--- src/rtl/rq_coef_mac_pkg.sv ---
// Shared constants for the Rq coefficient MAC: widths,
// ternary operand codes and the sequencer state encoding.
package rq_pkg;

  localparam int Q_BITS = 13;
  localparam int N_HRSS = 701;

  localparam logic [1:0] TERN_ZERO = 2'b00;
  localparam logic [1:0] TERN_POS  = 2'b01;
  localparam logic [1:0] TERN_NEG  = 2'b11;
  localparam logic [1:0] TERN_RSV  = 2'b10;

  typedef enum logic [1:0] {
    S_IDLE,
    S_ISSUE,
    S_ACC,
    S_HOLD
  } state_e;

endpackage

--- src/rtl/rq_coef_mac_if.sv ---
// Result handshake between the coefficient MAC and
// the downstream coefficient writer.
interface rq_coef_mac_if #(
  parameter int Q_BITS = 13
);

  logic              out_valid;
  logic              out_ready;
  logic [Q_BITS-1:0] out_coef;

  modport master (
    output out_valid,
    output out_coef,
    input  out_ready
  );

  modport slave (
    input  out_valid,
    input  out_coef,
    output out_ready
  );

endinterface

--- src/rtl/rq_coef_mac_csa.sv ---
// Carry-select adder: 4-bit ripple low block, upper
// blocks precomputed for both carry-in values.
module carryselectadder #(
  parameter int W = 13
) (
  input  logic [W-1:0] a_i,
  input  logic [W-1:0] b_i,
  input  logic         cin_i,
  output logic [W-1:0] sum_o
);

  localparam int HW = W - 8;

  logic [4:0]    lo;
  logic [4:0]    m0;
  logic [4:0]    m1;
  logic [HW-1:0] h0;
  logic [HW-1:0] h1;
  logic          c4;
  logic          c8;

  assign lo = {1'b0, a_i[3:0]} + {1'b0, b_i[3:0]}
            + {4'd0, cin_i};
  assign m0 = {1'b0, a_i[7:4]} + {1'b0, b_i[7:4]};
  assign m1 = m0 + 5'd1;
  assign h0 = a_i[W-1:8] + b_i[W-1:8];
  assign h1 = h0 + HW'(1);

  assign c4 = lo[4];
  assign c8 = c4 ? m1[4] : m0[4];

  // Top carry is dropped: that is the mod 2^W wrap.
  assign sum_o = {c8 ? h1 : h0,
                  c4 ? m1[3:0] : m0[3:0],
                  lo[3:0]};

endmodule

--- src/rtl/rq_coef_mac.sv ---
// One coefficient of a*b in Z_2^Q[x]/(x^N-1), b ternary.
// RQ_MAC_RESERVED_CHK_EN: flag reserved b codes on err.
module rq_coef_mac
  import rq_pkg::*;
#(
  parameter int N      = N_HRSS,
  parameter int Q_BITS = rq_pkg::Q_BITS,
  localparam int IW    = $clog2(N)
) (
  input  logic              clk,
  input  logic              rst,
  input  logic              start,
  input  logic [IW-1:0]     k,
  output logic              busy,
  output logic [IW-1:0]     a_addr,
  input  logic [Q_BITS-1:0] a_rdata,
  output logic [IW-1:0]     b_addr,
  input  logic [1:0]        b_rdata,
  output logic              err,
  rq_coef_mac_if.master     out_if
);

  state_e            state_q;
  logic [IW-1:0]     a_addr_q;
  logic [IW-1:0]     b_addr_q;
  logic [IW-1:0]     cnt_q;
  logic [Q_BITS-1:0] acc_q;
  logic [Q_BITS-1:0] acc_d;
  logic [Q_BITS-1:0] coef_q;
  logic [Q_BITS-1:0] in2;
  logic              cin;
  logic              busy_q;
  logic              valid_q;
  logic              accept;
  logic              last_addr;
  logic [IW-1:0]     a_dec;

  assign accept    = (state_q == S_IDLE) && start
                   && (int'(k) < N);
  assign last_addr = (b_addr_q == IW'(N - 1));
  assign a_dec     = (a_addr_q == '0) ? IW'(N - 1)
                                      : a_addr_q - IW'(1);

  always_comb begin
    in2 = '0;
    cin = 1'b0;
    unique case (1'b1)
      (b_rdata == TERN_POS): in2 = a_rdata;
      (b_rdata == TERN_NEG): begin
        in2 = ~a_rdata;
        cin = 1'b1;
      end
      default: ;
    endcase
  end

  carryselectadder #(
    .W (Q_BITS)
  ) u_add (
    .a_i   (acc_q),
    .b_i   (in2),
    .cin_i (cin),
    .sum_o (acc_d)
  );

  always_ff @(posedge clk) begin
    if (rst) begin
      state_q  <= S_IDLE;
      a_addr_q <= '0;
      b_addr_q <= '0;
      cnt_q    <= '0;
      acc_q    <= '0;
      coef_q   <= '0;
      busy_q   <= 1'b0;
      valid_q  <= 1'b0;
    end else begin
      unique case (state_q)
        S_IDLE: begin
          if (accept) begin
            state_q  <= S_ISSUE;
            busy_q   <= 1'b1;
            acc_q    <= '0;
            cnt_q    <= '0;
            a_addr_q <= k;
            b_addr_q <= '0;
          end
        end
        S_ISSUE: begin
          state_q <= S_ACC;
          if (!last_addr) begin
            a_addr_q <= a_dec;
            b_addr_q <= b_addr_q + IW'(1);
          end
        end
        S_ACC: begin
          acc_q <= acc_d;
          cnt_q <= cnt_q + IW'(1);
          if (!last_addr) begin
            a_addr_q <= a_dec;
            b_addr_q <= b_addr_q + IW'(1);
          end
          // cnt_q indexes the term being consumed now
          if (cnt_q == IW'(N - 1)) begin
            state_q <= S_HOLD;
            valid_q <= 1'b1;
            coef_q  <= acc_d;
          end
        end
        S_HOLD: begin
          if (out_if.out_ready) begin
            state_q <= S_IDLE;
            valid_q <= 1'b0;
            busy_q  <= 1'b0;
          end
        end
        default: state_q <= S_IDLE;
      endcase
    end
  end

`ifdef RQ_MAC_RESERVED_CHK_EN
  logic err_q;

  always_ff @(posedge clk) begin
    if (rst) begin
      err_q <= 1'b0;
    end else if (accept) begin
      err_q <= 1'b0;
    end else if (state_q == S_ACC
                 && b_rdata == TERN_RSV) begin
      err_q <= 1'b1;
    end
  end

  assign err = err_q;
`else
  assign err = 1'b0;
`endif

  assign busy             = busy_q;
  assign a_addr           = a_addr_q;
  assign b_addr           = b_addr_q;
  assign out_if.out_valid = valid_q;
  assign out_if.out_coef  = coef_q;

endmodule

--- src/flat_wrapper.sv ---
// flat-port wrapper written by rule: the top's interface ports become plain ports
module rq_coef_mac_flat import rq_pkg::*;
#(
  parameter int N      = N_HRSS,
  parameter int Q_BITS = rq_pkg::Q_BITS,
  localparam int IW    = $clog2(N)
)
  (clk, rst, start, k, busy, a_addr, a_rdata, b_addr, b_rdata, err, out_if_out_valid, out_if_out_coef, out_if_out_ready);
  rq_coef_mac_if #(.Q_BITS(Q_BITS)) out_if_i ();
  input  logic clk;
  input  logic rst;
  input  logic start;
  input  logic [IW-1:0] k;
  output logic busy;
  output logic [IW-1:0] a_addr;
  input  logic [Q_BITS-1:0] a_rdata;
  output logic [IW-1:0] b_addr;
  input  logic [1:0] b_rdata;
  output logic err;
  output wire logic [$bits(out_if_i.out_valid)-1:0] out_if_out_valid;
  output wire logic [$bits(out_if_i.out_coef)-1:0] out_if_out_coef;
  input wire logic [$bits(out_if_i.out_ready)-1:0] out_if_out_ready;
  assign out_if_out_valid = out_if_i.out_valid;
  assign out_if_out_coef = out_if_i.out_coef;
  assign out_if_i.out_ready = out_if_out_ready;
  rq_coef_mac #(.N(N), .Q_BITS(Q_BITS)) u_core (.clk(clk), .rst(rst), .start(start), .k(k), .busy(busy), .a_addr(a_addr), .a_rdata(a_rdata), .b_addr(b_addr), .b_rdata(b_rdata), .err(err), .out_if(out_if_i));
endmodule
--- config.mk ---
export PLATFORM = ihp-sg13g2
export DESIGN_NAME = rq_coef_mac_flat
export DESIGN_NICKNAME = d
export VERILOG_FILES = /design/src/rtl/rq_coef_mac_pkg.sv /design/src/rtl/rq_coef_mac_if.sv /design/src/rtl/rq_coef_mac_csa.sv /design/src/rtl/rq_coef_mac.sv /design/src/flat_wrapper.sv
export SDC_FILE = /design/constraint.sdc
export NUM_CORES = 1
export LEC_CHECK = 0
export ABC_AREA = 1
export ABC_CLOCK_PERIOD_IN_PS = 3050
export BUFFER_PORTS_ARGS = -buffer_cell sg13g2_buf_2
export CORE_ASPECT_RATIO = 0.75
export CORE_MARGIN = 17
export CORE_UTILIZATION = 40
export CTS_CLUSTER_DIAMETER = 150
export CTS_CLUSTER_SIZE = 7
export DETAILED_ROUTE_END_ITERATION = 10
export PLACE_DENSITY_LB_ADDON = 0.3
export SYNTH_ARGS = -nofsm -noshare
export SYNTH_HDL_FRONTEND = slang
export SYNTH_SLANG_ARGS = --single-unit
--- constraint.sdc ---
create_clock -name clk -period 3.05 [get_ports clk]
set_input_delay 0.61 -clock clk [delete_from_list [all_inputs] [get_ports clk]]
set_output_delay 0.61 -clock clk [all_outputs]
set_load 0.03 [all_outputs]
==> results of run 1 <==
[how the worst min path moves through the flow]
stage / end / startpoint / cells past startpoint
after global placement: u_core.cnt_q[5] / u_core.cnt_q[5] / 2
after detailed placement: u_core.cnt_q[5] / u_core.cnt_q[5] / 2
after floorplan: u_core.cnt_q[5] / u_core.cnt_q[5] / 2
final: u_core.cnt_q[5] / u_core.cnt_q[5] / 2
after global routing: u_core.cnt_q[5] / u_core.cnt_q[5] / 2
after CTS: u_core.cnt_q[5] / u_core.cnt_q[5] / 2
[critical path, cell delays in order]
cell and delay, ps:
buf_2 100, inv_4 30, nor2_2 90, buf_1 180, nand2_1 80, o21ai_1 70
xor2_1 170, nand2_1 90, nand2_2 40, xor2_1 130, nand4_1 180, nand2_2 70
nand3_1 130, nor2b_2 100, nand2_2 80, nand2_2 40, nand3_1 70, a21oi_1 70
[per-layer routing]
metal | global-route usage [%] | vias up
Metal4 | 0 | 0
Metal2 | 16.6 | 1409
Metal1 | - | 1810
Metal3 | 10.4 | 56
Metal5 | 0 | -
[power groups by stage]
stage	Sequential, uW	Combinational [uW]	Clock, uW
detailed placement	1190	379	0
global route	1180	427	1120
finish	1180	378	1070
global placement	1180	371	0
CTS	1180	381	1090
floorplan	1220	237	0
[cells in the mapped netlist (2+ instances only)]
cell | number | area share [%]
a221oi_1 | 2 | 0.45
buf_8 | 2 | 0.72
nand3_1 | 14 | 2.0
buf_1 | 15 | 1.7
nor2b_2 | 2 | 0.39
nand2_1 | 73 | 8.1
nor2_1 | 44 | 4.9
nor2b_1 | 11 | 1.5
dfrbpq_1 | 60 | 45
xnor2_1 | 12 | 2.7
nand2_2 | 6 | 1.0
xor2_1 | 15 | 3.3
a21oi_1 | 64 | 8.9
a21o_1 | 5 | 0.98
inv_1 | 60 | 5.0
nand4_1 | 2 | 0.33
nand3b_1 | 3 | 0.59
o21ai_1 | 42 | 5.9
nand2b_1 | 4 | 0.56
and2_1 | 6 | 0.84
a22oi_1 | 7 | 1.2
nor3_1 | 15 | 2.1
[kinds of logic after synthesis]
family                 after synthesis  synth area share [%]
AND/OR/NAND/NOR                    184                  23.1
buffers and inverters               80                  7.95
AO/OA/AOI/OAI                      121                  17.6
XOR/XNOR                            27                  6.02
other                                2                 0.223
flip-flops                          60                  45.2
[flip-flops by register name, summed over array words and instances (netlist names)]
name / flops
u_core.a_addr: 10
u_core.cnt_q: 10
u_core.out_if.out_coef: 13
u_core.b_addr: 10
u_core.state_q: 2
u_core.busy: 1
u_core.out_if.out_valid: 1
u_core.acc_q: 13
[area by class of cell]
| cell class | instances | area [um^2] | share of cell area [%] |
|---|---|---|---|
| clock buffer | 17 | 749 | 9.10 |
| clock inverter | 4 | 21.8 | 0.264 |
| inverter | 61 | 337 | 4.10 |
| multi-input combinational | 332 | 3040 | 36.9 |
| sequential | 60 | 2940 | 35.7 |
| tie | 61 | 443 | 5.37 |
| timing repair buffer | 82 | 709 | 8.61 |
[through the flow]
| step | setup WS, ps | cells | power [uW] | util (%) |
|---|---|---|---|---|
| floorplan | 983 | 533 | 1450 | - |
| global placement | 667 | 596 | 1550 | 48.0 |
| detailed placement | 594 | 596 | 1560 | 48.0 |
| CTS | 895 | 617 | 2650 | 53.0 |
| global route | 621 | 617 | 2740 | 53.0 |
| finish | 879 | 617 | 2630 | 53.0 |
==> impl_metrics.tcl, run 1 <==
set metrics [dict create \
    coreArea_mm2 0.0155 \
    drtIter0Drc 136 \
    max_freq_ghz 0.461 \
    crit_path_start_kind "input port" \
    wl_metal3_um 5230 \
    irDropWorstVdd_mv 3.94 \
    reg2reg_setup_slack_ps 1240 \
    cts-root-buf "buf_8" \
    seqPwrFrac_pct 44.8 \
    grt_usage_pct 6.55 \
    synth-seq-area-share_pct 45.2 \
    crit_end "u_core.acc_q[12]" \
    power.density_mw_per_mm2 319 \
    nWellTaps 0 \
    grt_max_degree 17 \
    clk_latency_ps 290 \
    synth_seq_cells 60 \
    whs_ps 288 \
    vias_per_cell 5.31 \
    violations "fanout limit" \
    internal_power_uw 2060 \
    pwr-share-comb_pct 14.4 \
    port_buffers 63 \
    drc 0 \
    clock_skew_ps 8.02 \
    top_layer "Metal4" \
    gp_congestion 0.459 \
    total_leakage_power_uw 0.496 \
    final.setup.tns_ps 0 \
    cts_tree "done" \
    cap_violations 0 \
    drtAntennaViolNets 0 \
    arrival_ps 2340 \
    avgRoutedWirePerCell_um 19.6 \
    syn_avg_cell_area_um2 13.7 \
    antenna_found_initial 0 \
    setup.worst_path.end_class "flip-flop" \
    hp-class "reg -> reg" \
    final_max_slew_viol_count 0 \
    die_x_um 181 \
    ys_dominant_reg_cell "dfrbpq_1" \
    fill_cells 919 \
    timing.rr.end "u_core.a_addr[1]" \
    drive_above_1_share_pct 14.7 \
    rsz0062_at_grt "false" \
    overflow 0 \
    synthToLayoutAreaGrowth_pct 26.6 \
    die_area_mm2 0.0262 \
    cts.htree.levels 4 \
    fp.dieH_um 144 \
    cts_buffer_depth 2 \
    clock_power_share_pct 40.8 \
    wl_metal2_um 6670 \
    crit_start "b_rdata[0]" \
    crit_fanout 8 \
    grt_pass1_wl_um 20200 \
    final-setup-viol-count 0 \
    mostFrequentLayoutCells "73 x nand2_1, 64 x inv_1, 64 x a21oi_1" \
    hold_viol_final 0 \
    syn-instance-count 474 \
    drv_fanout 1 \
    synth.cell_area_mm2 0.00651 \
    firstDrtPassIters 4 \
    routed_wl_um 12100 \
    final_common_cell "nand2_1" \
    fp-row-count 28 \
    min_period_ps 2170 \
    required_ps 3220 \
    holdBufCountCts 0 \
    via_count 3275 \
    clock-sinks 60 \
    switching_power_uw 567 \
    rr_worst_depth 18 \
    status "complete, but fails checks" \
    fin_nets 644 \
    placed_area_mm2 0.00747 \
    finalCritPeriodShare_pct 71.2 \
    cts_setup_buffers 0 \
    pin_count 65 \
    slew_headroom_pct 83.1 \
    synth_warnings 1 \
    cts_resized 0 \
    antenna_cells 0 \
    crit_type "in -> reg" \
    final_area_mm2 0.00824 \
    synth_cell_types 32 \
    start_util_pct 41.9 \
    dpl.hpwl_um 9790 \
    grt_pass1_vias 3395 \
    cts_buffers 17 \
    routed-wl-metal4_um 202 \
    r2r_start "u_core.a_addr[1]" \
    cts.clk_slew.worst_paths_ps 30 \
    swShare_pct 21.6 \
    tightest_slew_ps 424 \
]
Power figures use the tool's default switching activity.
==> run 2, diff against run 1 <==
- ABC_CLOCK_PERIOD_IN_PS: 3050 -> 1900
- clock period: 3.05 -> 1.9 ns (I/O delays scaled with it)
==> run 2 against run 1 <==
- the run still ends with fanout limit unresolved
- sequential share of layout area shrank 2.2 points
- register-to-register slack lost 990 ps
- routed wire length is 11% higher
- first-iteration DRC count rose by 49%
- clock skew about the same
- largest cell class unchanged
==> impl_metrics.tcl, run 2 (synthesized netlist as in run 1, its figures left out) <==
set metrics [dict create \
    port_buffers 63 \
    crit_start "b_rdata[0]" \
    r2r_start "u_core.a_addr[0]" \
    crit_chain "buf_4, inv_4, nor2_2, buf_1, buf_1, buf_1, buf_1, buf_1, buf_1, buf_1, buf_1, buf_1, buf_1, buf_1, a21oi_1, xor2_1, xnor2_1, nand3_1, nand3_1, a21oi_1" \
    cap_violations 0 \
    rr_worst_depth 18 \
    drive_above_1_share_pct 15.5 \
    holdBufCountCts 0 \
    start_util_pct 41.9 \
    dpl.cell_count 638 \
    vias_per_cell 5.24 \
    crit_fanout 8 \
    coreArea_mm2 0.0155 \
    cts_buffer_depth 2 \
    pwr-share-comb_pct 15.5 \
    crit_end "u_core.acc_q[12]" \
    dpl.hpwl_um 10400 \
    antenna_found_initial 0 \
    crit_type "in -> reg" \
    antenna_cells 0 \
    cts_tree "done" \
    fill_cells 905 \
    slew_headroom_pct 90.8 \
    drtAntennaViolNets 0 \
    cts.clk_slew.worst_paths_ps 30 \
    violations "fanout limit" \
    final_max_slew_viol_count 0 \
    cpMaxStageDelayCell "nor2_2" \
    final_cells 683 \
    fp-row-count 28 \
    overflow 0 \
    die_area_mm2 0.0262 \
    metal3_usage_pct 10.4 \
    arrival_ps 2010 \
    grtUsagemetal2_pct 18.6 \
    power.density_mw_per_mm2 489 \
    die_x_um 181 \
    status "complete, but fails checks" \
    rsz0062_at_grt "true" \
    fin_nets 710 \
    grt_usage_pct 7.01 \
    cts.htree.levels 4 \
    hp-class "reg -> reg" \
    required_ps 2060 \
    swShare_pct 22.2 \
    clock_power_share_pct 40.5 \
    grt_pass1_wl_um 21500 \
    fp.dieH_um 144 \
    whs_ps 291 \
    timing.rr.end "u_core.a_addr[0]" \
    final_common_cell "buf_1" \
    via_count 3578 \
    drv_fanout 1 \
    drtIter0Drc 203 \
    clock_skew_ps 7.52 \
    max_stage_delay_ps 140 \
    grt_util_metal4_pct 0 \
    tightest_slew_ps 230 \
    grt-busiest-layer "Metal2" \
    clk_latency_ps 290 \
    mostFrequentLayoutCells "79 x buf_1, 71 x nand2_1, 67 x buf_2" \
    crit_top_cell "buf_1" \
    hold_viol_final 0 \
    drc 0 \
    seqPwrFrac_pct 44.0 \
    routed_wl_um 13500 \
    firstDrtPassIters 4 \
    grt_pass1_vias 3545 \
    min_period_ps 1850 \
    grt_max_degree 17 \
    irDropWorstVdd_mv 8.53 \
    total_leakage_power_uw 0.465 \
    reg2reg_setup_slack_ps 250 \
    finalCritPeriodShare_pct 97.3 \
    nWellTaps 0 \
    max_freq_ghz 0.541 \
    cts_buffers 17 \
    avgRoutedWirePerCell_um 19.7 \
    final-setup-viol-count 0 \
    crit_path_start_kind "input port" \
    clock-sinks 60 \
    synthToLayoutAreaGrowth_pct 35.0 \
    switching_power_uw 956 \
    setup.worst_path.end_class "flip-flop" \
    pin_count 65 \
    gp_congestion 0.458 \
    cts-root-buf "buf_8" \
    internal_power_uw 3340 \
]
-- run 2: cell types whose count changed in the layout (fill, tap and decap cells not counted), sizes merged --
cell	before	now
buf	99	165
-- run 2: layout make-up --
class	count	area (um^2)	share of cell area, %
clock inverters	4	21.8	0.248
multi-input cells	332	3080	35.0
repair buffers	148	1220	13.9
inverters	61	337	3.84
flip-flops and latches	60	2940	33.5
tie cells	61	443	5.04
clock buffers	17	749	8.53
-- run 2: power by group through the flow --
| stage | registers [uW] | logic [uW] | clock network (uW) |
|---|---|---|---|
| 3_3_place_gp | 1900 | 627 | 0 |
| 5_1_grt | 1900 | 744 | 1830 |
| 6_report | 1890 | 666 | 1740 |
| 3_5_place_dp | 1900 | 639 | 0 |
| 2_1_floorplan | 1950 | 381 | 0 |
| 4_1_cts | 1890 | 644 | 1770 |
-- run 2: layer usage --
metal	routed length, um	part of all wire, %	vias up
Metal3	5480	41	83
Metal4	333	2.5	0
Metal2	7660	57	1555
Metal1	-	-	1940
Metal5	0	0	-
-- run 2: how the worst min path moves through the flow --
stage / start / endpoint / slack, ps / depth (start not counted)
2_1_floorplan: u_core.cnt_q[5] / u_core.cnt_q[5] / 260 / 2
3_3_place_gp: u_core.cnt_q[5] / u_core.cnt_q[5] / 280 / 2
3_5_place_dp: u_core.cnt_q[5] / u_core.cnt_q[5] / 290 / 2
4_1_cts: u_core.cnt_q[5] / u_core.cnt_q[5] / 290 / 2
5_1_grt: u_core.cnt_q[5] / u_core.cnt_q[5] / 310 / 2
6_report: u_core.cnt_q[5] / u_core.cnt_q[5] / 290 / 2
-- run 2: repair_timing --
| action | in CTS | in global routing |
|---|---|---|
| setup buffers | 0 | 24 |
| endpoints found under the setup margin | 0 | 12 |
| gates resized for setup | 0 | 11 |
-- run 2: critical path, delay by kind of cell --
| family | cells | cell delay [ps] |
|---|---|---|
| and+or+nand+nor | 3 | 340 |
| buffers and inverters | 13 | 880 |
| AOI/OAI and AO/OA | 2 | 160 |
| xor gates and xnor gates | 2 | 230 |
-- run 2: stage by stage --
step / setup TNS, ps / power, uW / utilization (%) / area [um^2] / setup slack, ps
4_1_cts: 0 / 4300 / 55.1 / 8570 / 125
2_1_floorplan: 0 / 2330 / - / 6940 / 63.0
3_5_place_dp: -1360 / 2540 / 50.1 / 7790 / -190
3_3_place_gp: -440 / 2530 / 50.1 / 7790 / -75.4
5_1_grt: -351 / 4470 / 56.5 / 8790 / -88.4
6_report: 0 / 4300 / 56.5 / 8790 / 51.8
==> run 3, diff against run 2 <==
- PLACE_DENSITY: not set -> 0.69
- PLACE_DENSITY_LB_ADDON: 0.3 -> not set
==> run 3 against run 2 <==
- fmax is 6.4% lower
- die area stayed put
- setup slack worse by 130 ps
- via count is 3.0% lower
- clock power hardly changed
- final cell count is 1.3% lower
- routed wire length is 3.1% lower
- total power is 0.11% lower
- worst hold slack better by 1.1 ps
- the run ends with fanout limit, setup timing unresolved
- critical path depth is 1 lower
- count of clock-buffer cells in the layout stayed put
==> impl_metrics.tcl, run 3 (synthesized netlist as in run 1, its figures left out) <==
set metrics [dict create \
    gp_congestion 0.454 \
    clock_power_share_pct 40.3 \
    holdBufCountCts 0 \
    die_area_mm2 0.0262 \
    grt_pass1_vias 3514 \
    cap_violations 0 \
    clock-sinks 60 \
    routed_wl_um 13100 \
    r2r_start "u_core.acc_q[1]" \
    crit_fanout 6 \
    dpl.hpwl_um 10100 \
    irDropWorstVdd_mv 9.42 \
    drc 0 \
    hold_viol_final 0 \
    pwr-share-comb_pct 15.7 \
    routed-wl-metal4_um 317 \
    vias_per_cell 5.15 \
    firstDrtPassIters 4 \
    whs_ps 292 \
    cts_buffer_depth 2 \
    grt_pass1_wl_um 20800 \
    crit_start "b_rdata[1]" \
    multi_input_area_mm2 0.00310 \
    finalCritPeriodShare_pct 104 \
    drive_above_1_share_pct 16.2 \
    cts-root-buf "buf_8" \
    cts_tree "done" \
    antenna_cells 0 \
    hp-class "reg -> reg" \
    crit_type "in -> reg" \
    seqPwrFrac_pct 44.0 \
    drtIter0Drc 173 \
    final_max_slew_viol_count 0 \
    min_period_ps 1980 \
    cts.clk_slew.worst_paths_ps 30 \
    power.density_mw_per_mm2 488 \
    wl_metal2_um 7380 \
    overflow 0 \
    status "complete, but fails checks" \
    required_ps 2050 \
    clk_latency_ps 290 \
    seqCellArea_mm2 0.00294 \
    avgRoutedWirePerCell_um 19.4 \
    cts.htree.levels 4 \
    drtAntennaViolNets 0 \
    hold_start "u_core.cnt_q[5]" \
    total_leakage_power_uw 0.471 \
    drv_fanout 1 \
    mostFrequentLayoutCells "72 x buf_1, 69 x nand2_1, 65 x buf_2" \
    pin_count 65 \
    tightest_slew_ps 243 \
    coreArea_mm2 0.0155 \
    internal_power_uw 3340 \
    wl_metal3_um 5360 \
    final_common_cell "buf_1" \
    start_util_pct 41.9 \
    crit_path_start_kind "input port" \
    fp.dieH_um 144 \
    fill_cells 882 \
    fin_nets 701 \
    grt_max_degree 17 \
    synthToLayoutAreaGrowth_pct 35.1 \
    slew_headroom_pct 90.3 \
    clock_skew_ps 3.05 \
    port_buffers 63 \
    top_layer "Metal4" \
    via_count 3469 \
    grt_usage_pct 6.76 \
    antenna_found_initial 0 \
    setup.worst_path.end_class "flip-flop" \
    fin_util_pct 56.5 \
    nWellTaps 0 \
    violations "fanout limit, setup timing" \
    fp-row-count 28 \
    max_freq_ghz 0.506 \
    rsz0062_at_grt "true" \
    swShare_pct 22.1 \
    setup_ws_ps -75.5 \
    die_x_um 181 \
    arrival_ps 2130 \
    switching_power_uw 948 \
    cts_buffers 17 \
    final-setup-viol-count 4 \
]
==> run 3: path summary, 6_finish.rpt <==
| kind | endpoint | slack, ps | depth (start not counted) |
|---|---|---|---|
| setup / recovery | u_core.out_if.out_coef[11] | -80 | 19 |
| hold / removal | u_core.cnt_q[5] | 290 | 2 |
| setup reg to reg | u_core.out_if.out_coef[11] | 160 | 15 |
| hold reg to reg | u_core.cnt_q[5] | 290 | 2 |
==> run 3: final cells by class <==
class	instances	area share, %
Multi-Input combinational cell	332	35.2
Inverter	61	3.86
Sequential cell	60	33.4
Clock inverter	4	0.248
Timing Repair Buffer	139	13.7
Clock buffer	17	8.52
Tie cell	61	5.04
==> run 3: metrics by stage <==
step	TNS (ps)	setup slack (ps)	instances	power (uW)	instance area [um^2]
detailed placement	-1690	-221	641	2540	7800
finish	-140	-75.5	674	4290	8790
global placement	-355	-67.8	641	2520	7800
CTS	0	78.2	662	4290	8570
floorplan	0	63.0	533	2330	6940
global route	-1030	-220	674	4470	8790
==> run 3: power groups by stage <==
stage | Combinational (uW) | Sequential, uW | Clock, uW
after floorplan | 381 | 1950 | 0
after global placement | 621 | 1900 | 0
after detailed placement | 639 | 1900 | 0
after CTS | 643 | 1890 | 1760
after global routing | 754 | 1900 | 1810
final | 674 | 1890 | 1730
==> run 3: metal layers <==
| layer | GRT usage [%] | vias to the layer above |
|---|---|---|
| Metal1 | - | 1919 |
| Metal2 | 17.3 | 1493 |
| Metal3 | 10.5 | 57 |
| Metal4 | 0 | 0 |
| Metal5 | 0 | - |
==> run 3: worst max-delay path, stage by stage <==
cell      delay, ps
buf_16           50
nand2_2         110
buf_2           120
buf_1            70
buf_1            70
buf_1            70
buf_1            60
buf_1            60
buf_1            70
buf_1            70
buf_1            60
buf_1            70
o21ai_1         160
xor2_1          180
xor2_1          210
nor2_2           80
buf_1            70
nand2b_1         80
a21oi_1          90
==> run 3: repair_timing <==
item,CTS,global route
endpoints found under the setup margin,0,15
gates resized for setup,0,20
setup buffers,0,12
